The PDK used here is IHP SG13G2 with a modified .lib file: the timing, capacitance and power values were changed, while the .lef, .gds and wire RC files are unchanged. All results below are for the modified .lib, and differ from what the original PDK gives.

### src/rtl/regfile_write_arbiter_pkg.sv
// regfile_write_arbiter_pkg
//   Shared types and constants for the register-file write arbiter.
//   - DATA_WIDTH / NUM_REGS / SEL_WIDTH : register file geometry
//   - wb_req_t   : one write request {sel, data}; used by source A, source B
//                  and as the FIFO entry
//   - port_in_t  : the arbiter's input port group
//   - port_out_t : the arbiter's output port group
package regfile_write_arbiter_pkg;

  localparam int DATA_WIDTH = 32;
  localparam int NUM_REGS   = 16;
  localparam int SEL_WIDTH  = $clog2(NUM_REGS);

  typedef struct packed {
    logic [SEL_WIDTH-1:0]  sel;
    logic [DATA_WIDTH-1:0] data;
  } wb_req_t;

  typedef struct packed {
    logic    a_valid;
    wb_req_t a;
    logic    b_valid;
    wb_req_t b;
  } port_in_t;

  typedef struct packed {
    logic                b_ready;
    logic                write_en;
    wb_req_t             write;
    logic [NUM_REGS-1:0] pending;
    logic                stall_a;
    logic                err_a_overrun;
  } port_out_t;

endpackage

### src/rtl/regfile_wb_fifo.sv
// regfile_wb_fifo
//   Synchronous FIFO of wb_req_t entries buffering long-latency results.
//   Ports:
//     clk, rst        : clock, synchronous active-high reset (empties FIFO)
//     push, push_data : enqueue request (ignored when full)
//     pop             : dequeue request (ignored when empty)
//     head            : oldest entry, valid whenever empty is low
//     count           : registered occupancy, 0..DEPTH
//     full, empty     : derived from the registered count
//   DEPTH must be a power of two so the pointers wrap by plain overflow.
module regfile_wb_fifo
  import regfile_write_arbiter_pkg::*;
#(
  parameter int DEPTH = 4
) (
  input  logic                   clk,
  input  logic                   rst,
  input  logic                   push,
  input  wb_req_t                push_data,
  input  logic                   pop,
  output wb_req_t                head,
  output logic [$clog2(DEPTH):0] count,
  output logic                   full,
  output logic                   empty
);

  localparam int PTR_W = $clog2(DEPTH);
  localparam int CNT_W = PTR_W + 1;

  wb_req_t          mem [DEPTH];
  logic [PTR_W-1:0] wr_ptr_reg;
  logic [PTR_W-1:0] rd_ptr_reg;
  logic [CNT_W-1:0] count_reg;
  logic             do_push;
  logic             do_pop;

  assign full    = (count_reg == CNT_W'(DEPTH));
  assign empty   = (count_reg == '0);
  assign do_push = push && !full;
  assign do_pop  = pop && !empty;
  assign count   = count_reg;

  // Head is read straight from the array so the arbiter can issue it in
  // the same cycle it decides to pop.
  assign head = mem[rd_ptr_reg];

  always_ff @(posedge clk) begin
    if (do_push) begin
      mem[wr_ptr_reg] <= push_data;
    end
  end

  always_ff @(posedge clk) begin
    if (rst) begin
      wr_ptr_reg <= '0;
      rd_ptr_reg <= '0;
      count_reg  <= '0;
    end else begin
      if (do_push) wr_ptr_reg <= wr_ptr_reg + 1'b1;
      if (do_pop)  rd_ptr_reg <= rd_ptr_reg + 1'b1;
      if (do_push && !do_pop)      count_reg <= count_reg + 1'b1;
      else if (do_pop && !do_push) count_reg <= count_reg - 1'b1;
    end
  end

endmodule

### src/rtl/regfile_write_arbiter.sv
// regfile_write_arbiter
//   Merges the in-order pipeline writeback (source A, no backpressure) and
//   buffered long-latency results (source B, valid/ready into a FIFO) onto
//   the register file's single write port, and publishes a per-register
//   pending bitmap for RAW-hazard stalls in decode.
//   Ports:
//     clk, rst                        : clock, synchronous active-high reset
//     in_a_valid/in_a_sel/in_a_data   : pipeline writeback
//     in_b_valid/in_b_ready/in_b_sel/in_b_data : long-latency handshake
//     out_write_en/sel/data           : registered regfile write command
//     out_pending                     : bit r = FIFO holds a write to reg r
//     out_stall_a, out_err_a_overrun  : starvation guard outputs
//   Optional feature macro: OPT_REGFILE_WB_STARVE_GUARD_EN
//     defined   : B head waiting STARVE_LIMIT cycles forces a pop and
//                 raises out_stall_a; A arriving then is dropped and flagged
//     undefined : out_stall_a / out_err_a_overrun tied low, A always wins
module regfile_write_arbiter
  import regfile_write_arbiter_pkg::*;
#(
  parameter int B_FIFO_DEPTH = 4
`ifdef OPT_REGFILE_WB_STARVE_GUARD_EN
  , parameter int STARVE_LIMIT = 8
`endif
) (
  input  logic                  clk,
  input  logic                  rst,
  input  logic                  in_a_valid,
  input  logic [SEL_WIDTH-1:0]  in_a_sel,
  input  logic [DATA_WIDTH-1:0] in_a_data,
  input  logic                  in_b_valid,
  output logic                  in_b_ready,
  input  logic [SEL_WIDTH-1:0]  in_b_sel,
  input  logic [DATA_WIDTH-1:0] in_b_data,
  output logic                  out_write_en,
  output logic [SEL_WIDTH-1:0]  out_write_sel,
  output logic [DATA_WIDTH-1:0] out_write_data,
  output logic [NUM_REGS-1:0]   out_pending,
  output logic                  out_stall_a,
  output logic                  out_err_a_overrun
);

  localparam int CNT_W = $clog2(B_FIFO_DEPTH) + 1;

  port_in_t   port_in;
  port_out_t  port_out;

  wb_req_t    fifo_head;
  logic [CNT_W-1:0] fifo_count;
  logic       fifo_full;
  logic       fifo_empty;
  logic       push;
  logic       pop;
  logic       a_req;
  logic       a_win;
  logic       stall;

  logic                  write_en_reg;
  wb_req_t               write_reg;
  logic [NUM_REGS-1:0]   pending_vec;

  assign port_in.a_valid = in_a_valid;
  assign port_in.a.sel   = in_a_sel;
  assign port_in.a.data  = in_a_data;
  assign port_in.b_valid = in_b_valid;
  assign port_in.b.sel   = in_b_sel;
  assign port_in.b.data  = in_b_data;

  regfile_wb_fifo #(.DEPTH(B_FIFO_DEPTH)) u_fifo (
    .clk       (clk),
    .rst       (rst),
    .push      (push),
    .push_data (port_in.b),
    .pop       (pop),
    .head      (fifo_head),
    .count     (fifo_count),
    .full      (fifo_full),
    .empty     (fifo_empty)
  );

  // Writes to register 0 are accepted (handshake completes) but never
  // enqueued or issued.
  assign push  = port_in.b_valid && !fifo_full && (port_in.b.sel != '0);
  assign a_req = port_in.a_valid && (port_in.a.sel != '0);
  assign a_win = a_req && !stall;
  // Only the registered occupancy is consulted, so a push is never
  // bypassed to the write port in its own cycle.
  assign pop   = !fifo_empty && (stall || !a_req);

`ifdef OPT_REGFILE_WB_STARVE_GUARD_EN
  localparam int STARVE_W = $clog2(STARVE_LIMIT + 1);
  logic [STARVE_W-1:0] starve_reg;
  logic                err_reg;

  assign stall = !fifo_empty && (starve_reg == STARVE_W'(STARVE_LIMIT));

  // Never exceeds STARVE_LIMIT: reaching it forces a pop which clears it.
  always_ff @(posedge clk) begin
    if (rst) begin
      starve_reg <= '0;
      err_reg    <= 1'b0;
    end else begin
      if (fifo_empty || pop) starve_reg <= '0;
      else                   starve_reg <= starve_reg + 1'b1;
      if (port_in.a_valid && stall) err_reg <= 1'b1;
    end
  end

  assign port_out.stall_a       = stall;
  assign port_out.err_a_overrun = err_reg;
`else
  assign stall                  = 1'b0;
  assign port_out.stall_a       = 1'b0;
  assign port_out.err_a_overrun = 1'b0;
`endif

  always_ff @(posedge clk) begin
    if (rst) begin
      write_en_reg <= 1'b0;
      write_reg    <= '0;
    end else begin
      write_en_reg <= a_win || pop;
      if (a_win)    write_reg <= port_in.a;
      else if (pop) write_reg <= fifo_head;
      else          write_reg <= '0;
    end
  end

  // Per-register count of queued writes; pending is registered from the
  // next-state count so it drops in the same cycle the last write issues.
  genvar gi;
  generate
    for (gi = 0; gi < NUM_REGS; gi++) begin : g_pend
      logic             push_hit;
      logic             pop_hit;
      logic [CNT_W-1:0] cnt_reg;
      logic [CNT_W-1:0] cnt_next;
      logic             pend_reg;

      assign push_hit = push && (port_in.b.sel == SEL_WIDTH'(gi));
      assign pop_hit  = pop && (fifo_head.sel == SEL_WIDTH'(gi));

      always_comb begin
        cnt_next = cnt_reg;
        if (push_hit && !pop_hit)      cnt_next = cnt_reg + 1'b1;
        else if (pop_hit && !push_hit) cnt_next = cnt_reg - 1'b1;
      end

      always_ff @(posedge clk) begin
        if (rst) begin
          cnt_reg  <= '0;
          pend_reg <= 1'b0;
        end else begin
          cnt_reg  <= cnt_next;
          pend_reg <= (cnt_next != '0);
        end
      end

      assign pending_vec[gi] = pend_reg;
    end
  endgenerate

  assign port_out.b_ready  = (fifo_count < CNT_W'(B_FIFO_DEPTH));
  assign port_out.write_en = write_en_reg;
  assign port_out.write    = write_reg;
  assign port_out.pending  = pending_vec;

  assign in_b_ready        = port_out.b_ready;
  assign out_write_en      = port_out.write_en;
  assign out_write_sel     = port_out.write.sel;
  assign out_write_data    = port_out.write.data;
  assign out_pending       = port_out.pending;
  assign out_stall_a       = port_out.stall_a;
  assign out_err_a_overrun = port_out.err_a_overrun;

endmodule

### config.mk
export PLATFORM = ihp-sg13g2
export DESIGN_NAME = regfile_write_arbiter
export DESIGN_NICKNAME = d
export VERILOG_FILES = /design/src/rtl/regfile_write_arbiter_pkg.sv /design/src/rtl/regfile_wb_fifo.sv /design/src/rtl/regfile_write_arbiter.sv
export SDC_FILE = /design/constraint.sdc
export NUM_CORES = 1
export LEC_CHECK = 0
export BUFFER_PORTS_ARGS = -buffer_cell sg13g2_buf_2
export CORE_ASPECT_RATIO = 0.6
export CORE_UTILIZATION = 54
export CTS_BUF_LIST = sg13g2_buf_2
export CTS_CLUSTER_SIZE = 6
export DETAILED_ROUTE_END_ITERATION = 7
export LIB_FILES = /design/modified/sg13g2_stdcell_typ_1p20V_25C.lib
export PLACE_DENSITY = 0.87
export SYNTH_ARGS = -nofsm -noshare
export SYNTH_HDL_FRONTEND = slang
export SYNTH_SLANG_ARGS = --single-unit
### constraint.sdc
create_clock -name clk -period 1.41 [get_ports clk]
set_input_delay 0 -clock clk [delete_from_list [all_inputs] [get_ports clk]]
set_output_delay 0 -clock clk [all_outputs]
set_load 0.02 [all_outputs]
### ihp-sg13g2_excerpts/config.mk
# Some lines of ihp-sg13g2/config.mk
# A value set with ?= is a default, which the design's own settings replace.
export DONT_USE_CELLS += \
sg13g2_lgcp_1 \
sg13g2_sighold \
sg13g2_slgcp_1 \
sg13g2_dfrbp_2
export IO_PLACER_V ?= Metal2
export IO_PLACER_H ?= Metal3
export CORE_MARGIN ?= 17.5
export PLACE_DENSITY ?= 0.65
export MIN_ROUTING_LAYER    ?= Metal2
export MAX_ROUTING_LAYER    ?= Metal5
### ihp-sg13g2_excerpts/tech.lef
# Some lines of ihp-sg13g2/lef/sg13g2_tech.lef
LAYER Metal1
  TYPE ROUTING ;
  DIRECTION HORIZONTAL ;
  PITCH 0.42 ;
  WIDTH 0.16 ;
END Metal1
LAYER Metal2
  TYPE ROUTING ;
  DIRECTION VERTICAL ;
  PITCH 0.48 ;
  WIDTH 0.20 ;
END Metal2
LAYER Metal3
  TYPE ROUTING ;
  DIRECTION HORIZONTAL ;
  PITCH 0.42 ;
  WIDTH 0.20 ;
END Metal3
LAYER Metal4
  TYPE ROUTING ;
  DIRECTION VERTICAL ;
  PITCH 0.48 ;
  WIDTH 0.20 ;
END Metal4
LAYER Metal5
  TYPE ROUTING ;
  DIRECTION HORIZONTAL ;
  PITCH 0.42 ;
  WIDTH 0.20 ;
END Metal5
# Some lines of ihp-sg13g2/lef/sg13g2_stdcell.lef
SITE CoreSite
  CLASS CORE ;
  SIZE 0.48 BY 3.78 ;
END CoreSite
### ihp-sg13g2_excerpts/setRC.tcl
# Some lines of ihp-sg13g2/setRC.tcl
# kohm/um and pF/um, for estimates until the routed wires are extracted.
set_layer_rc -layer Metal2 -resistance 2.53519E-03 -capacitance 1.69121E-04
set_layer_rc -layer Metal3 -resistance 1.54329E-03 -capacitance 1.82832E-04
set_layer_rc -layer Metal4 -resistance 6.31424E-04 -capacitance 1.66454E-04
set_layer_rc -layer Metal5 -resistance 6.84051E-04 -capacitance 8.57431E-05
set_wire_rc -signal -resistance 2.07259E-03 -capacitance 1.73072E-04
set_wire_rc -clock -resistance 2.48603E-03 -capacitance 1.44812E-04
### ihp-sg13g2_excerpts/modified/cells.lib
/* modified .lib (not the original values) */
/* Excerpt of the modified library that the flow read. Cells: for some kinds of gate, the type with
   the most total area after synthesis (run 1). It also covers part of the worst setup path after
   synthesis (run 1). Delay tables are given for some arcs of that path, cut to the rows and columns
   near its slews and loads. Of an arc's conditions, only those that set its delay on the path are
   kept. The other tables are samples, cut to their first index points. Other cells, attributes and
   tables are omitted. */
/* /design/modified/sg13g2_stdcell_typ_1p20V_25C.lib (modified) */
library (sg13g2_stdcell_typ_1p20V_25C) {
  delay_model : table_lookup;
  capacitive_load_unit (1,pf);
  leakage_power_unit : "1pW";
  time_unit : "1ns";
  voltage_unit : "1V";
  nom_voltage : 1.2;
  power_lut_template (POWER_7x7ds1) {
    variable_1 : input_transition_time;
    variable_2 : total_output_net_capacitance;
  }
  lu_table_template (TIMING_DELAY_7x7ds1) {
    variable_1 : input_net_transition;
    variable_2 : total_output_net_capacitance;
  }
  power_lut_template (passive_POWER_7x1ds1) {
    variable_1 : input_transition_time;
  }
  cell (sg13g2_a221oi_1) {
    area : 14.5152;
    pin (Y) {
      direction : "output";
      function : "!((A1*A2)+(B1*B2)+C1)";
      max_capacitance : 0.3;
      timing () {
        related_pin : "C1";
        timing_sense : negative_unate;
        timing_type : combinational;
        when : "(!A1 * !A2 * B1 * !B2)";
        cell_rise (TIMING_DELAY_7x7ds1) {
          index_1 ("0.0186, 0.0966");
          index_2 ("0.001, 0.0234, 0.039");
          values ( \
            "0.0559686, 0.209654, 0.314361", \
            "0.0820947, 0.239366, 0.344531" \
          );
        }
      }
    }
    pin (A1) {
      direction : "input";
      capacitance : 0.00234357;
    }
    pin (A2) {
      direction : "input";
      capacitance : 0.00237195;
    }
    pin (B1) {
      direction : "input";
      capacitance : 0.00231038;
    }
    pin (B2) {
      direction : "input";
      capacitance : 0.00238627;
    }
    pin (C1) {
      direction : "input";
      capacitance : 0.00225616;
    }
  }
  cell (sg13g2_a22oi_1) {
    area : 10.8486;
    cell_leakage_power : 198.577;
    pin (Y) {
      direction : "output";
      function : "!((A1*A2)+(B1*B2))";
      max_capacitance : 0.3;
    }
    pin (A1) {
      direction : "input";
      capacitance : 0.00245185;
    }
    pin (A2) {
      direction : "input";
      capacitance : 0.0024456;
    }
    pin (B1) {
      direction : "input";
      capacitance : 0.00239992;
    }
    pin (B2) {
      direction : "input";
      capacitance : 0.00238216;
    }
  }
  cell (sg13g2_and3_1) {
    area : 12.7008;
    cell_leakage_power : 190.661;
    pin (X) {
      direction : "output";
      function : "(A*B*C)";
      max_capacitance : 0.3;
      timing () {
        related_pin : "A";
        timing_sense : positive_unate;
        timing_type : combinational;
        cell_rise (TIMING_DELAY_7x7ds1) {
          index_1 ("0.0186, 0.0966");
          index_2 ("0.001, 0.0234, 0.039");
          values ( \
            "0.0809104, 0.148957, 0.188524", \
            "0.10953, 0.178036, 0.217862" \
          );
        }
      }
    }
    pin (A) {
      direction : "input";
      capacitance : 0.00258643;
    }
    pin (B) {
      direction : "input";
      capacitance : 0.0025647;
    }
    pin (C) {
      direction : "input";
      capacitance : 0.00257293;
    }
  }
  cell (sg13g2_buf_1) {
    area : 7.2576;
    cell_leakage_power : 172.095;
    pin (X) {
      direction : "output";
      function : "A";
      max_capacitance : 0.3;
      internal_power () {
        related_pin : "A";
        rise_power (POWER_7x7ds1) {
          index_1 ("0.0186, 0.0966, 0.174");
          index_2 ("0.001, 0.0234, 0.039");
          values ( \
            "0.00822876, 0.00881916, 0.008804", \
            "0.00783799, 0.00832192, 0.00843251", \
            "0.0078927, 0.0082477, 0.00826011" \
          );
        }
      }
    }
    pin (A) {
      direction : "input";
      capacitance : 0.00255763;
    }
  }
  cell (sg13g2_buf_2) {
    area : 9.072;
    pin (X) {
      direction : "output";
      function : "A";
      max_capacitance : 0.6;
      timing () {
        related_pin : "A";
        timing_sense : positive_unate;
        timing_type : combinational;
        cell_rise (TIMING_DELAY_7x7ds1) {
          index_1 ("0.0966, 0.174, 0.3294");
          index_2 ("0.001, 0.0468");
          values ( \
            "0.1066, 0.187784", \
            "0.134216, 0.217089", \
            "0.174183, 0.261877" \
          );
        }
      }
    }
    pin (A) {
      direction : "input";
      capacitance : 0.00295976;
    }
  }
  cell (sg13g2_dfrbpq_1) {
    area : 48.9888;
    cell_leakage_power : 939.349;
    pin (Q) {
      direction : "output";
      function : "IQ";
      max_capacitance : 0.3;
      timing () {
        related_pin : "CLK";
        timing_sense : non_unate;
        timing_type : rising_edge;
        cell_rise (TIMING_DELAY_7x7ds1) {
          index_1 ("0.0186, 0.0966");
          index_2 ("0.001, 0.0234, 0.039");
          values ( \
            "0.181322, 0.257005, 0.307252", \
            "0.224904, 0.301254, 0.351635" \
          );
        }
      }
    }
    pin (CLK) {
      direction : "input";
      capacitance : 0.0026035;
      internal_power () {
        rise_power (passive_POWER_7x1ds1) {
          index_1 ("0.0186, 0.0966");
          values ( \
            "0.0148027, 0.0142851" \
          );
        }
      }
    }
    pin (D) {
      direction : "input";
      capacitance : 0.00133444;
    }
    pin (RESET_B) {
      direction : "input";
      capacitance : 0.00478146;
    }
    ff (IQ,IQN) {
      clear : "RESET_B'";
      clocked_on : "CLK";
      next_state : "D";
    }
  }
  cell (sg13g2_inv_1) {
    area : 5.4432;
    cell_leakage_power : 90.0946;
    pin (Y) {
      direction : "output";
      function : "!(A)";
      max_capacitance : 0.3;
      timing () {
        related_pin : "A";
        timing_sense : negative_unate;
        timing_type : combinational;
        cell_rise (TIMING_DELAY_7x7ds1) {
          index_1 ("0.0186, 0.0966, 0.174");
          index_2 ("0.001, 0.0234");
          values ( \
            "0.0148066, 0.0611258", \
            "0.02868, 0.0917129", \
            "0.0356107, 0.115942" \
          );
        }
      }
    }
    pin (A) {
      direction : "input";
      capacitance : 0.00289612;
    }
  }
  cell (sg13g2_mux2_1) {
    area : 18.144;
    cell_leakage_power : 532.092;
    pin (X) {
      direction : "output";
      function : "(!S*A0)+(S*A1)";
      max_capacitance : 0.3;
      internal_power () {
        related_pin : "S";
        rise_power (POWER_7x7ds1) {
          index_1 ("0.0186, 0.0966");
          index_2 ("0.001, 0.0234");
          values ( \
            "0.00835063, 0.00870078", \
            "0.0082666, 0.00859899" \
          );
        }
      }
    }
    pin (A0) {
      direction : "input";
      capacitance : 0.00236347;
    }
    pin (A1) {
      direction : "input";
      capacitance : 0.00245192;
    }
    pin (S) {
      direction : "input";
      capacitance : 0.00429276;
    }
  }
  cell (sg13g2_mux4_1) {
    area : 38.1024;
    pin (X) {
      direction : "output";
      function : "(A0*(!S0*!S1))+(A1*(S0*!S1))+(A2*(!S0*S1))+(A3*(S0*S1))";
      max_capacitance : 0.3;
      timing () {
        related_pin : "S0";
        timing_sense : negative_unate;
        timing_type : combinational;
        when : "(A2 * !A3 * S1)";
        cell_fall (TIMING_DELAY_7x7ds1) {
          index_1 ("0.0186, 0.0966, 0.174");
          index_2 ("0.001, 0.0234");
          values ( \
            "0.1773, 0.250959", \
            "0.213329, 0.28686", \
            "0.236313, 0.309764" \
          );
        }
      }
    }
    pin (A0) {
      direction : "input";
      capacitance : 0.00236504;
    }
    pin (A1) {
      direction : "input";
      capacitance : 0.00234578;
    }
    pin (A2) {
      direction : "input";
      capacitance : 0.00236389;
    }
    pin (A3) {
      direction : "input";
      capacitance : 0.00241639;
    }
    pin (S0) {
      direction : "input";
      capacitance : 0.00701146;
    }
    pin (S1) {
      direction : "input";
      capacitance : 0.00426534;
    }
  }
  cell (sg13g2_nand3_1) {
    area : 9.072;
    cell_leakage_power : 186.575;
    pin (Y) {
      direction : "output";
      function : "!(A*B*C)";
      max_capacitance : 0.3;
      timing () {
        related_pin : "B";
        timing_sense : negative_unate;
        timing_type : combinational;
        cell_fall (TIMING_DELAY_7x7ds1) {
          index_1 ("0.0186, 0.0966");
          index_2 ("0.001, 0.0234, 0.039");
          values ( \
            "0.0410524, 0.145255, 0.216866", \
            "0.0610617, 0.17176, 0.243732" \
          );
        }
      }
    }
    pin (A) {
      direction : "input";
      capacitance : 0.00322534;
    }
    pin (B) {
      direction : "input";
      capacitance : 0.00337063;
    }
    pin (C) {
      direction : "input";
      capacitance : 0.00333667;
    }
  }
  cell (sg13g2_nor2_1) {
    area : 7.2576;
    cell_leakage_power : 131.848;
    pin (Y) {
      direction : "output";
      function : "!(A+B)";
      max_capacitance : 0.3;
    }
    pin (A) {
      direction : "input";
      capacitance : 0.00337515;
    }
    pin (B) {
      direction : "input";
      capacitance : 0.00324016;
    }
  }
  cell (sg13g2_nor4_1) {
    area : 10.8864;
    pin (Y) {
      direction : "output";
      function : "!(A+B+C+D)";
      max_capacitance : 0.3;
      timing () {
        related_pin : "D";
        timing_sense : negative_unate;
        timing_type : combinational;
        cell_rise (TIMING_DELAY_7x7ds1) {
          index_1 ("0.0186, 0.0966, 0.174");
          index_2 ("0.001, 0.0234, 0.039");
          values ( \
            "0.0862517, 0.412228, 0.634151", \
            "0.115846, 0.443054, 0.666014", \
            "0.138832, 0.475847, 0.698619" \
          );
        }
      }
    }
    pin (A) {
      direction : "input";
      capacitance : 0.00331529;
    }
    pin (B) {
      direction : "input";
      capacitance : 0.00333333;
    }
    pin (C) {
      direction : "input";
      capacitance : 0.00329929;
    }
    pin (D) {
      direction : "input";
      capacitance : 0.00314417;
    }
  }
  cell (sg13g2_o21ai_1) {
    area : 9.072;
    cell_leakage_power : 196.292;
    pin (Y) {
      direction : "output";
      function : "!((A1+A2)*B1)";
      max_capacitance : 0.3;
      timing () {
        related_pin : "A1";
        timing_sense : negative_unate;
        timing_type : combinational;
        cell_rise (TIMING_DELAY_7x7ds1) {
          index_1 ("0.0186, 0.0966");
          index_2 ("0.001, 0.0234, 0.039");
          values ( \
            "0.0842203, 0.28177, 0.41704", \
            "0.120139, 0.3226, 0.458227" \
          );
        }
      }
    }
    pin (A1) {
      direction : "input";
      capacitance : 0.00269724;
    }
    pin (A2) {
      direction : "input";
      capacitance : 0.00267248;
    }
    pin (B1) {
      direction : "input";
      capacitance : 0.0025677;
    }
  }
  cell (sg13g2_or3_1) {
    area : 12.7008;
    cell_leakage_power : 173.131;
    pin (X) {
      direction : "output";
      function : "(A+B+C)";
      max_capacitance : 0.3;
      timing () {
        related_pin : "A";
        timing_sense : positive_unate;
        timing_type : combinational;
        cell_rise (TIMING_DELAY_7x7ds1) {
          index_1 ("0.0186, 0.0966, 0.174");
          index_2 ("0.001, 0.0234, 0.039");
          values ( \
            "0.0561641, 0.115011, 0.153039", \
            "0.0917345, 0.150925, 0.188918", \
            "0.115918, 0.176058, 0.214018" \
          );
        }
      }
    }
    pin (A) {
      direction : "input";
      capacitance : 0.00254235;
    }
    pin (B) {
      direction : "input";
      capacitance : 0.00247708;
    }
    pin (C) {
      direction : "input";
      capacitance : 0.00235502;
    }
  }
  cell (sg13g2_tiehi) {
    area : 7.2576;
    cell_leakage_power : 128.907;
    pin (L_HI) {
      direction : "output";
      function : "1";
    }
  }
  cell (sg13g2_xnor2_1) {
    area : 14.5152;
    cell_leakage_power : 358.371;
    pin (Y) {
      direction : "output";
      function : "!(A^B)";
      max_capacitance : 0.3;
      timing () {
        related_pin : "A";
        timing_sense : positive_unate;
        timing_type : combinational;
        when : "B";
        cell_fall (TIMING_DELAY_7x7ds1) {
          index_1 ("0.0186, 0.0966");
          index_2 ("0.001, 0.0234");
          values ( \
            "0.0897032, 0.211617", \
            "0.134485, 0.256654" \
          );
        }
      }
    }
    pin (A) {
      direction : "input";
      capacitance : 0.00511583;
    }
    pin (B) {
      direction : "input";
      capacitance : 0.00463036;
    }
  }
}
(results with the modified .lib)
## Use of the excerpt's cells after synthesis (run 1)

Instances and area:

| cell type | number | total area (um^2) |
|---|---|---|
| dfrbpq_1 | 254 | 12,443.2 |
| mux2_1 | 153 | 2,776.0 |
| mux4_1 | 36 | 1,371.7 |
| buf_1 | 79 | 573.4 |
| nor2_1 | 75 | 544.3 |
| xnor2_1 | 36 | 522.5 |
| a22oi_1 | 38 | 412.2 |
| and3_1 | 25 | 317.5 |
| or3_1 | 24 | 304.8 |
| nand3_1 | 30 | 272.2 |
| nor4_1 | 22 | 239.5 |
| buf_2 | 22 | 199.6 |
| o21ai_1 | 21 | 190.5 |
| inv_1 | 12 | 65.3 |
| a221oi_1 | 4 | 58.1 |
| tiehi | 1 | 7.3 |
| types not in the excerpt (21) | 185 | 2,191.8 |
| all cells | 1,017 | 22,489.9 |

## Slew, load and delay along the worst setup path after synthesis (run 1)

No wires, ideal clock.

| start of the path | value |
|---|---|
| path type | register to register |
| launch clock arrival | 0.0000 ns |

Arcs:

| cell type | pins | transitions | slew at the input (ns) | load (pF) | arc delay (ns) | output arrival (ns) |
|---|---|---|---|---|---|---|
| dfrbpq_1 | CLK to Q | rise to rise | 0.0000 | 0.0098 | 0.2007 | 0.2007 |
| buf_8 | A to X | rise to rise | 0.0593 | 0.0579 | 0.1118 | 0.3125 |
| mux4_1 | S0 to X | rise to fall | 0.0495 | 0.0040 | 0.2014 | 0.5139 |
| buf_4 | A to X | fall to fall | 0.0379 | 0.0262 | 0.1017 | 0.6157 |
| a221oi_1 | C1 to Y | fall to rise | 0.0402 | 0.0030 | 0.0771 | 0.6928 |
| buf_2 | A to X | rise to rise | 0.1010 | 0.0278 | 0.1556 | 0.8484 |
| nand3_1 | B to Y | rise to fall | 0.0786 | 0.0040 | 0.0711 | 0.9195 |
| buf_4 | A to X | fall to fall | 0.0614 | 0.0254 | 0.1140 | 1.0335 |
| xnor2_1 | A to Y | fall to fall | 0.0403 | 0.0076 | 0.1384 | 1.1719 |
| nor4_1 | D to Y | fall to rise | 0.1148 | 0.0033 | 0.1551 | 1.3270 |
| nor3_1 | C to Y | rise to fall | 0.1554 | 0.0013 | 0.0704 | 1.3974 |

| end of the path | value |
|---|---|
| arrival | 1.3974 ns |
| data required time | 1.2576 ns |
| slack | -0.1398 ns |

(results with the modified .lib)
==> out/results.tsv, run 1 <==
stage	metric	value	unit
status	status	complete, but fails checks	
status	failing checks	negative setup slack	
clock_network	clk buf depth	3	
timing	RSZ-0062 raised after global routing	true	
run	maxcap violations	0	
synth	Post-Syn Instances	1017	
power_and_ir_drop	logic gate share of total power	0.198	
synth	Synth area leader	dfrbpq_1	
power_and_ir_drop	Peak VDD IR	0.0161	V
place	DP Area	26100	um^2
clock_network	total CTS buffers	56	
worst_setup_path	crit path kind	flop to flop	
global_routing	largest net degree at the start of global routing	9	
clock_network	CTS tree	done	
power_and_ir_drop	sequential share of power	0.681	
place	DP HPWL	31.4	mm
synth	synth unique cells	37	
clock_network	CTS root buf	buf_2	
min_path	hold crit path type	input pin to flop	
worst_setup_path	R2R Setup Slk	-0.39	ns
place	number of I/O port buffers	129	
cells_and_area	fraction of layout cells with a size suffix above 1	0.220	
drt	First DRT Iteration DRCs	705	
timing	slew margin rel.	0.847	
synth	share of the synthesized area in the top cell type	0.553	
synth	Post-synth top cells	dfrbpq_1, mux2_1, buf_1, nor2_1, a22oi_1	
die	die height	193	um
drt	routed wl Metal4	2.87	mm
drt	vias	10100	
timing	Final Hold Fails	0	
global_routing	number of global-route vias before repair	9974	
power_and_ir_drop	P_sw	4.38	mW
global_routing	initial antenna violation count	0	
drt	DRT Wirelength	50.6	mm
timing	Final period util	1.28	
drt	antenna viol nets, final	0	
synth	most common cell in the netlist	dfrbpq_1	
cells_and_area	post-route cell area	29500	um^2
worst_setup_path	WP buf/inv	2	
min_path	Min-Delay Path Depth	4	
cells_and_area	Area Overhead vs Synth	31.3	%
worst_setup_path	FF-to-FF End	g_pend[13].pend_reg	
place	gpl congestion	0.489	
worst_setup_path	CP delay by family, top	simple AND/OR/NAND/NOR gates	
timing	number of max-fanout violations in the final report	0	
drt	Metal3 routed WL	20.2	mm
timing	max-slew violation count	0	
worst_setup_path	startpoint types	flop	
power_and_ir_drop	Sw Share	0.179	
timing	fmax	556	MHz
place	Cells after DPL	1451	
die	row count	41	
clock_network	worst skew pair latency	0.57	ns
cells_and_area	antenna diode count	0	
cells_and_area	Largest register FFs	144	
synth	Mapped Area	22500	um^2
global_routing	GRT overflow	0	
power_and_ir_drop	Clk pwr share	0.120	
min_path	HP Start	in_a_data[13]	
die	Initial Util	0.552	
die	IO Pins	132	
worst_setup_path	slowest CP cell	dfrbpq_2	
worst_setup_path	critical path cell sequence	buf_8 -> mux4_1 -> nor2b_2 -> nand4_1 -> buf_1 -> and4_1 -> a221oi_1 -> nor2b_1	
die	Die Span X	298	um
die	Die ar.	57600	um^2
synth	Synth area leaders	dfrbpq_1, mux2_1, mux4_1	
worst_setup_path	largest stage delay on the critical path	0.28	ns
global_routing	first-pass GRT wire length	71.1	mm
synth	Yosys reg bits	254	
clock_network	clk sinks	254	
clock_network	Worst-path clk slew	0.10	ns
die	n_taps	0	
synth	synth warn	1	
timing	Min Hold Slack	0.0934	ns
timing	fin crit period	1.80	ns
drt	Metal2 WL	27.5	mm
cells_and_area	Finished Layout Cells	1653	
die	CORE AREA	40800	um^2
timing	clk_skew	0.0678	ns
power_and_ir_drop	Power Internal	20.1	mW
drt	DR pass1 iterations	5	
timing	final setup fails	233	
power_and_ir_drop	Leak	1940	nW
worst_setup_path	worst-path maximum fanout	6	
synth	post-synthesis sequential area ratio	0.553	
clock_network	depth of the CTS H-tree	3	
synth	Mean Syn Cell Area	22.1	um^2
power_and_ir_drop	PwrDens	830	nW/um^2
global_routing	gr usage total	0.105	
drt	WL/cell	30.6	um
synth	Top FF cell, synth	dfrbpq_1	
worst_setup_path	nature of the critical path endpoint	flop	
cells_and_area	Final nets	1710	
timing	final setup margin	-0.389	ns
worst_setup_path	CP required	1.80	ns
worst_setup_path	Reg2Reg Depth	8	
drt	vias per inst	6.10	
worst_setup_path	crit path DAT	2.19	ns
drt	drt drc	0	
min_path	hold endpoint	out_write_data[13]	
timing	Slew @ Worst Pin	0.383	ns
## cells by family (layout without fill, tap and decap cells)
logic type / after synthesis / after routing / share of synthesized area
simple gates: 292 / 292 / 0.135
flops: 254 / 254 / 0.553
mux: 189 / 189 / 0.184
buf+inv: 128 / 510 / 0.0495
compound gates: 114 / 114 / 0.0527
xor+xnor: 38 / 38 / 0.0245
other cells: 2 / 256 / 0.000645
## power by group through the flow
stage	Clock [mW]	Sequential (mW)	Combinational, mW
6_report	2.95	16.7	4.86
5_1_grt	3.26	16.8	5.13
4_1_cts	2.89	16.6	4.35
3_5_place_dp	0	16.9	3.84
3_3_place_gp	0	16.9	3.74
2_1_floorplan	0	16.7	2.83
## worst max-delay path by stage
stage / endpoint / slack [ns] / cells after the start
after global placement: g_pend[5].pend_reg / -0.30 / 7
after global routing: g_pend[5].pend_reg / -0.43 / 8
after CTS: g_pend[5].pend_reg / -0.25 / 7
final: g_pend[13].pend_reg / -0.39 / 8
after floorplan: g_pend[3].pend_reg / -0.14 / 10
after detailed placement: g_pend[5].pend_reg / -0.35 / 7
## layout by cell type (no fill, tap or decap), types with 7 or more instances in the layout
cell type / n
a21o_1: 16
a22oi_1: 38
a21oi_2: 22
buf_16: 12
mux2_1: 153
nor4_2: 23
buf_8: 37
nor4_1: 7
nand4_1: 22
nand3_1: 30
nand2b_1: 7
or3_1: 24
buf_2: 217
dlygate4sd3_1: 78
xnor2_1: 36
nor2_1: 72
or4_1: 15
and3_1: 25
dfrbpq_1: 250
nor2b_1: 8
tiehi: 254
buf_1: 125
inv_1: 30
o21ai_1: 21
nor3_2: 22
mux4_1: 36
nand2_1: 8
a21oi_1: 12
buf_4: 9
## through the flow
| stage | power (mW) | worst slack (ns) | utilization | TNS (ns) |
|---|---|---|---|---|
| CTS | 23.9 | -0.251 | 0.706 | -14.74 |
| floorplan | 19.5 | -0.140 | - | -3.08 |
| global placement | 20.6 | -0.303 | 0.640 | -18.81 |
| global route | 25.2 | -0.435 | 0.724 | -49.10 |
| detailed placement | 20.8 | -0.350 | 0.640 | -23.88 |
| finish | 24.5 | -0.389 | 0.724 | -39.33 |
## area by class of cell
type	instances	area (um^2)
Timing Repair Buffer	421	5180
Sequential cell	254	12500
Fill cell	1568	11200
Clock inverter	20	112
Inverter	12	65.3
Tie cell	256	1860
Clock buffer	57	517
Multi-Input combinational cell	633	9340
## per-layer routing
metal,track usage,vias to the layer above,share of wire
Metal3,0.158,452,0.40
Metal2,0.273,4718,0.54
Metal4,0.00191,4,0.057
Metal1,-,4902,-
Metal5,0,-,0.00045
## timing repair
| action | CTS | global route |
|---|---|---|
| setup endpoints to repair | 202 | 239 |
| setup buffers | 31 | 23 |
| hold buffers | 76 | 2 |
| gates resized for setup | 81 | 68 |
| endpoints found under the hold margin | 201 | 1 |
| pin swaps | 63 | 29 |
## tightest hold or removal path: cells and delay by family
kind | cells | cell delay, ns
and+or+nand+nor | 1 | 0.05
AOI/OAI and AO/OA | 1 | 0.07
buffers and inverters | 2 | 0.50
Power figures use the tool's default switching activity.
==> run 2: changes to the inputs <==
--- a/config.mk
+++ b/config.mk
@@ -6,13 +6,17 @@
 export NUM_CORES = 1
 export LEC_CHECK = 0
 export BUFFER_PORTS_ARGS = -buffer_cell sg13g2_buf_2
+export CELL_PAD_IN_SITES_DETAIL_PLACEMENT = 1
+export CELL_PAD_IN_SITES_GLOBAL_PLACEMENT = 2
 export CORE_ASPECT_RATIO = 0.6
-export CORE_UTILIZATION = 54
+export CORE_UTILIZATION = 39
 export CTS_BUF_LIST = sg13g2_buf_2
 export CTS_CLUSTER_SIZE = 6
 export DETAILED_ROUTE_END_ITERATION = 7
 export LIB_FILES = /design/modified/sg13g2_stdcell_typ_1p20V_25C.lib
 export PLACE_DENSITY = 0.87
+export SETUP_SLACK_MARGIN = 0.1
+export SLEW_MARGIN = 20
 export SYNTH_ARGS = -nofsm -noshare
 export SYNTH_HDL_FRONTEND = slang
 export SYNTH_SLANG_ARGS = --single-unit
(results with the modified .lib)
==> run 2 against run 1 <==
The flow finishes with violations (negative hold slack, negative setup slack). Flip-flop and latch count unchanged. Final cell count grew 6.5%. Wire length up 9.5%. Final area increased by 7.4%. Global-route usage decreased by 2.3 points. Combinational power up 16%. Critical endpoint is now g_pend[2].cnt_reg[0]. Largest cell class unchanged.
==> out/results.tsv, run 2 (synthesis gave the netlist of run 1 again) <==
stage	metric	value	unit	change
timing	Min Hold Slack	-0.0145	ns	-0.108 ns
timing	final setup margin	-0.375	ns	+0.0136 ns
global_routing	initial antenna violation count	0		unchanged
cells_and_area	Area Overhead vs Synth	41.0	%	
drt	DR pass1 iterations	5		unchanged
clock_network	clk sinks	254		unchanged
place	gpl congestion	0.450		-7.9%
cells_and_area	Final nets	1800		+5.3%
worst_setup_path	slowest CP cell	dfrbpq_2		
place	number of I/O port buffers	129		unchanged
timing	Slew @ Worst Pin	0.284	ns	-0.0992 ns
clock_network	CTS root buf	buf_2		
global_routing	gr usage total	0.0818		-0.0229
power_and_ir_drop	Leak	3330	nW	+72%
cells_and_area	register area	12500	um^2	about the same
status	status	complete, but fails checks		
timing	Final Hold Fails	1		+1
timing	clk_skew	0.0674	ns	-0.000432 ns
worst_setup_path	nature of the critical path endpoint	flop		
global_routing	first-pass GRT wire length	74.1	mm	+4.2%
power_and_ir_drop	Peak VDD IR	0.00760	V	-53%
cells_and_area	fill count	3466		+120%
drt	drt drc	0		unchanged
power_and_ir_drop	PwrDens	812	nW/um^2	-2.2%
worst_setup_path	Reg2Reg Depth	9		+1
worst_setup_path	worst-path maximum fanout	5		-1
worst_setup_path	CP required	1.88	ns	+0.08 ns
place	DP Area	26500	um^2	+1.4%
worst_setup_path	startpoint types	flop		
worst_setup_path	CP delay by family, top	buffers and inverters		
die	CORE AREA	56200	um^2	+38%
worst_setup_path	WP buf/inv	3		+1
worst_setup_path	critical path cell sequence	buf_2 -> mux4_1 -> nor2_2 -> buf_2 -> nand3_1 -> xnor2_1 -> buf_1 -> xnor2_1 -> nor2_1		
worst_setup_path	crit path DAT	2.25	ns	+0.06 ns
drt	vias	10000		-0.65%
timing	max-slew violation count	0		unchanged
timing	fmax	560	MHz	+0.76%
drt	First DRT Iteration DRCs	422		-40%
clock_network	worst skew pair latency	0.63	ns	+0.06 ns
clock_network	depth of the CTS H-tree	3		unchanged
drt	antenna viol nets, final	0		unchanged
clock_network	Worst-path clk slew	0.08	ns	-0.02 ns
worst_setup_path	largest stage delay on the critical path	0.30	ns	+0.02 ns
timing	slew margin rel.	0.887		+0.0395
min_path	HP Start	in_a_valid		
status	failing checks	negative hold slack, negative setup slack		
clock_network	clk buf depth	3		unchanged
timing	number of max-fanout violations in the final report	0		unchanged
min_path	hold endpoint	g_pend[0].cnt_reg[2]		
timing	fin crit period	1.78	ns	-0.0136 ns
drt	WL/cell	31.5	um	+2.8%
global_routing	largest net degree at the start of global routing	9		unchanged
die	row count	48		+17%
cells_and_area	fraction of layout cells with a size suffix above 1	0.242		+0.0217
die	Initial Util	0.400		-0.151
die	IO Pins	132		unchanged
place	Setup Slack @ Placement	-0.452	ns	-0.102 ns
global_routing	number of global-route vias before repair	10500		+5.1%
die	die height	221	um	+14%
cells_and_area	most frequent cells in the layout	tiehi, dfrbpq_1, buf_2, mux2_1, dlygate4sd3_1		
die	Die ar.	76300	um^2	+32%
min_path	Min-Delay Path Depth	7		+3
drt	DRT Wirelength	55.4	mm	+9.5%
cells_and_area	multi-input logic area	9400	um^2	+0.56%
cells_and_area	post-route cell area	31700	um^2	+7.4%
timing	final setup fails	216		-7.3%
worst_setup_path	crit path kind	flop to flop		
timing	Final period util	1.27		-0.00966
cells_and_area	antenna diode count	0		unchanged
cells_and_area	Layout Utilization	0.564		-0.160
clock_network	total CTS buffers	60		+7.1%
drt	vias per inst	5.68		-6.7%
worst_setup_path	R2R Setup Slk	-0.37	ns	about the same
run	maxcap violations	0		unchanged
timing	RSZ-0062 raised after global routing	true		
clock_network	CTS tree	done		
global_routing	GRT overflow	0		unchanged
worst_setup_path	FF-to-FF End	g_pend[2].cnt_reg[0]		
die	Die Span X	345	um	+16%
cells_and_area	commonest non-fill, non-tap cell in the layout	tiehi		
place	DP HPWL	34.6	mm	+10%
min_path	hold crit path type	input pin to flop		
cells_and_area	Largest register FFs	144		unchanged
die	n_taps	0		unchanged
[run 2: worst max-delay path by stage]
stage,endpoint,cells after the start,from,slack [ns]
final,g_pend[2].cnt_reg[0],9,flop,-0.37
after floorplan,g_pend[3].pend_reg,10,flop,-0.14
after global routing,g_pend[2].cnt_reg[0],9,flop,-0.47
after detailed placement,g_pend[6].cnt_reg[0],7,flop,-0.45
after CTS,g_pend[2].pend_reg,9,flop,-0.29
after global placement,g_pend[6].cnt_reg[0],7,flop,-0.37
[run 2: worst register-to-register path: stages, from the launching register on]
cell,delay (ns)
dfrbpq_2,0.30
buf_2,0.13
mux4_1,0.26
nor2_2,0.16
buf_2,0.15
nand3_1,0.11
xnor2_1,0.20
buf_1,0.12
xnor2_1,0.12
nor2_1,0.07
[run 2: repair_timing]
action                                  in CTS  in global routing
hold buffers                                87                 56
endpoints found under the hold margin      218                145
pin swaps                                   31                 69
gates resized for setup                     81                121
endpoints found under the setup margin     235                249
setup buffers                               25                 24
cloned                                       0                  0
[run 2: metal layers]
layer   track usage  wire length (um)  up-vias
Metal1            -                 -     5109
Metal2        0.203             32500     4744
Metal5            0                 0        -
Metal4            0              1190        0
Metal3        0.131             21800      158
[run 2: final cells by class]
class | count | share of cell area
Timing Repair Buffer | 507 | 0.225
Multi-Input combinational cell | 633 | 0.296
Inverter | 12 | 0.00206
Sequential cell | 254 | 0.393
Clock inverter | 34 | 0.00647
Clock buffer | 65 | 0.0186
Tie cell | 256 | 0.0586
[run 2: where the power goes]
group          switching [mW]  internal [mW]
logic                    2.05           3.62
clock network            1.97           1.41
registers               0.713           16.0
[run 2: through the flow]
stage               std cells  hold WS, ns  TNS (ns)  power [mW]
finish                   1761      -0.0145    -26.74        25.7
floorplan                1271        0.128     -3.09        19.6
CTS                      1681      -0.0352    -14.91        24.5
global route             1761      -0.0670    -38.88        26.5
detailed placement       1470        0.218    -26.40        20.9
global placement         1469        0.212    -21.38        20.7
==> run 3: changes to the inputs <==
--- a/config.mk
+++ b/config.mk
@@ -5,18 +5,16 @@
 export SDC_FILE = /design/constraint.sdc
 export NUM_CORES = 1
 export LEC_CHECK = 0
-export BUFFER_PORTS_ARGS = -buffer_cell sg13g2_buf_2
 export CELL_PAD_IN_SITES_DETAIL_PLACEMENT = 1
 export CELL_PAD_IN_SITES_GLOBAL_PLACEMENT = 2
 export CORE_ASPECT_RATIO = 0.6
-export CORE_UTILIZATION = 39
+export CORE_UTILIZATION = 42
 export CTS_BUF_LIST = sg13g2_buf_2
-export CTS_CLUSTER_SIZE = 6
 export DETAILED_ROUTE_END_ITERATION = 7
+export DONT_BUFFER_PORTS = 1
 export LIB_FILES = /design/modified/sg13g2_stdcell_typ_1p20V_25C.lib
-export PLACE_DENSITY = 0.87
+export PLACE_DENSITY = 0.88
 export SETUP_SLACK_MARGIN = 0.1
-export SLEW_MARGIN = 20
 export SYNTH_ARGS = -nofsm -noshare
 export SYNTH_HDL_FRONTEND = slang
 export SYNTH_SLANG_ARGS = --single-unit
(results with the modified .lib)
==> run 3 against run 2 <==
Clock power down 5%. First-iteration DRC count up 5.0%. Critical endpoint is now g_pend[9].cnt_reg[1]. Highest routed layer unchanged. Sequential power about the same. Register-to-register slack better by 0.03 ns. The flow finishes with violations (negative hold slack, max-fanout violations, negative setup slack). Largest cell class unchanged. Power down 4.0%. Sequential share of layout area up 2.7 points. Global-route usage up 0.31 points.
==> out/results.tsv, run 3 (synthesis gave the netlist of run 1 again) <==
stage	metric	value	unit	change
status	status	complete, but fails checks		
status	failing checks	negative hold slack, max-fanout violations, negative setup slack		
worst_setup_path	WP buf/inv	3		unchanged
timing	RSZ-0062 raised after global routing	true		
drt	drt drc	0		unchanged
cells_and_area	fill count	3227		-6.9%
cells_and_area	antenna diode count	0		unchanged
worst_setup_path	FF-to-FF End	g_pend[9].cnt_reg[1]		
drt	WL/cell	31.5	um	+0.17%
die	row count	47		-2.1%
clock_network	CTS tree	done		
place	gpl congestion	0.461		+2.3%
die	die height	214	um	-3.1%
drt	First DRT Iteration DRCs	443		+5.0%
worst_setup_path	critical path cell sequence	buf_8 -> mux4_1 -> a221oi_1 -> nand3_1 -> buf_8 -> buf_1 -> nor3_2 -> or3_1 -> and3_1		
timing	fmax	569	MHz	+1.6%
worst_setup_path	nature of the critical path endpoint	flop		
min_path	hold endpoint	out_write_sel[3]		
worst_setup_path	crit path DAT	2.21	ns	-0.04 ns
worst_setup_path	R2R Setup Slk	-0.35	ns	+0.03 ns
cells_and_area	fraction of layout cells with a size suffix above 1	0.156		-0.0859
drt	vias per inst	5.78		+1.6%
cells_and_area	Area Overhead vs Synth	31.9	%	
power_and_ir_drop	PwrDens	833	nW/um^2	+2.6%
clock_network	clk buf depth	3		unchanged
global_routing	number of global-route vias before repair	9677		-7.7%
timing	fin crit period	1.76	ns	-0.0274 ns
clock_network	CTS root buf	buf_2		
timing	final setup margin	-0.347	ns	+0.0274 ns
clock_network	clk sinks	254		unchanged
min_path	HP Start	in_a_valid		
worst_setup_path	slowest CP cell	dfrbpq_2		
worst_setup_path	CP required	1.86	ns	-0.02 ns
timing	slew margin rel.	0.850		-0.0363
worst_setup_path	worst-path maximum fanout	5		unchanged
power_and_ir_drop	Peak VDD IR	0.0119	V	+56%
clock_network	total CTS buffers	60		unchanged
global_routing	initial antenna violation count	0		unchanged
worst_setup_path	Reg2Reg Depth	9		unchanged
drt	DR pass1 iterations	4		-1
timing	number of max-fanout violations in the final report	2		+2
cells_and_area	commonest non-fill, non-tap cell in the layout	tiehi		
timing	clk_skew	0.0337	ns	-0.0337 ns
cells_and_area	Final nets	1618		-10%
run	maxcap violations	0		unchanged
timing	Final Hold Fails	94		+93
timing	final setup fails	207		-4.2%
timing	sum of negative setup slack	-18.76	ns	+7.98 ns
die	Die ar.	71500	um^2	-6.2%
cells_and_area	Largest register FFs	144		unchanged
clock_network	depth of the CTS H-tree	3		unchanged
timing	Final period util	1.25		-0.0195
global_routing	largest net degree at the start of global routing	100		+91
drt	vias	9110		-9.0%
die	Die Span X	334	um	-3.3%
place	DP HPWL	31.4	mm	-9.2%
global_routing	first-pass GRT wire length	70.9	mm	-4.3%
timing	Min Hold Slack	-0.417	ns	-0.402 ns
clock_network	worst skew pair latency	0.59	ns	-0.04 ns
min_path	Min-Delay Path Depth	2		-5
min_path	hold crit path type	input pin to flop		
worst_setup_path	Worst path most repeated cell	buf_8		
die	CORE AREA	53000	um^2	-5.7%
place	Setup Slack @ Placement	-0.319	ns	+0.133 ns
clock_network	Worst-path clk slew	0.09	ns	about the same
worst_setup_path	largest stage delay on the critical path	0.30	ns	about the same
power_and_ir_drop	total power draw	24.7	mW	-4.0%
timing	max-slew violation count	0		unchanged
place	number of I/O port buffers	0		-100%
worst_setup_path	crit path kind	flop to flop		
worst_setup_path	CP delay by family, top	simple AND/OR/NAND/NOR gates		
global_routing	GRT overflow	0		unchanged
die	n_taps	0		unchanged
global_routing	gr usage total	0.0849		+0.00310
drt	antenna viol nets, final	0		unchanged
worst_setup_path	startpoint types	flop		
die	IO Pins	132		unchanged
drt	DRT Wirelength	49.7	mm	-10%
die	Initial Util	0.425		+0.0243
timing	Slew @ Worst Pin	0.375	ns	+0.0910 ns
cells_and_area	most frequent cells in the layout	tiehi, dfrbpq_1, mux2_1, dlygate4sd3_1, buf_1		
power_and_ir_drop	Leak	3180	nW	-4.5%
==> run 3: cell count changes in the layout (fill, tap and decap cells not counted), sizes merged <==
cell | before | now
inv | 46 | 44
buf | 429 | 259
dlygate4sd3 | 143 | 131
==> run 3: routing by layer <==
| metal | routed length [um] | global-route usage |
|---|---|---|
| Metal5 | 0 | 0 |
| Metal4 | 777 | 0.000548 |
| Metal3 | 21300 | 0.137 |
| Metal2 | 27600 | 0.211 |
==> run 3: stage by stage <==
step                hold WS (ns)  instances  utilization  cell area, um^2
floorplan                  0.128       1271            -            24500
global placement           0.107       1293        0.470            24900
detailed placement         0.105       1293        0.470            24900
CTS                       -0.534       1518        0.538            28500
global route              -0.533       1577        0.560            29700
finish                    -0.417       1577        0.560            29700
==> run 3: final cells by class <==
class                   instances  area, um^2  area share
flip-flops and latches        254       12500       0.420
repair buffers                325        5240       0.176
clock inverters                32         187     0.00630
clock buffers                  65         590      0.0199
tie cells                     256        1860      0.0626
multi-input cells             633        9280       0.313
inverters                      12        65.3     0.00220
==> run 3: worst max-delay path by stage <==
stage / start / cells after the start / slack, ns / to
4_1_cts: flop / 9 / -0.26 / g_pend[9].cnt_reg[1]
5_1_grt: flop / 10 / -0.42 / g_pend[3].pend_reg
3_3_place_gp: flop / 7 / -0.27 / g_pend[2].pend_reg
2_1_floorplan: flop / 10 / -0.14 / g_pend[3].pend_reg
3_5_place_dp: flop / 9 / -0.32 / g_pend[8].cnt_reg[0]
6_report: flop / 9 / -0.35 / g_pend[9].cnt_reg[1]
==> run 3: repair_timing <==
item | in CTS | in global routing
hold endpoints to repair | 254 | 179
pin swaps | 62 | 55
setup buffers | 28 | 22
setup endpoints to repair | 237 | 249
hold buffers | 100 | 33
resized for setup | 101 | 39
==> run 3: where the power goes <==
part	total (mW)	internal, mW	switching [mW]
combinational	4.68	3.04	1.64
sequential	16.8	16.0	0.810
clock	3.23	1.40	1.83
total	24.7	20.4	4.28
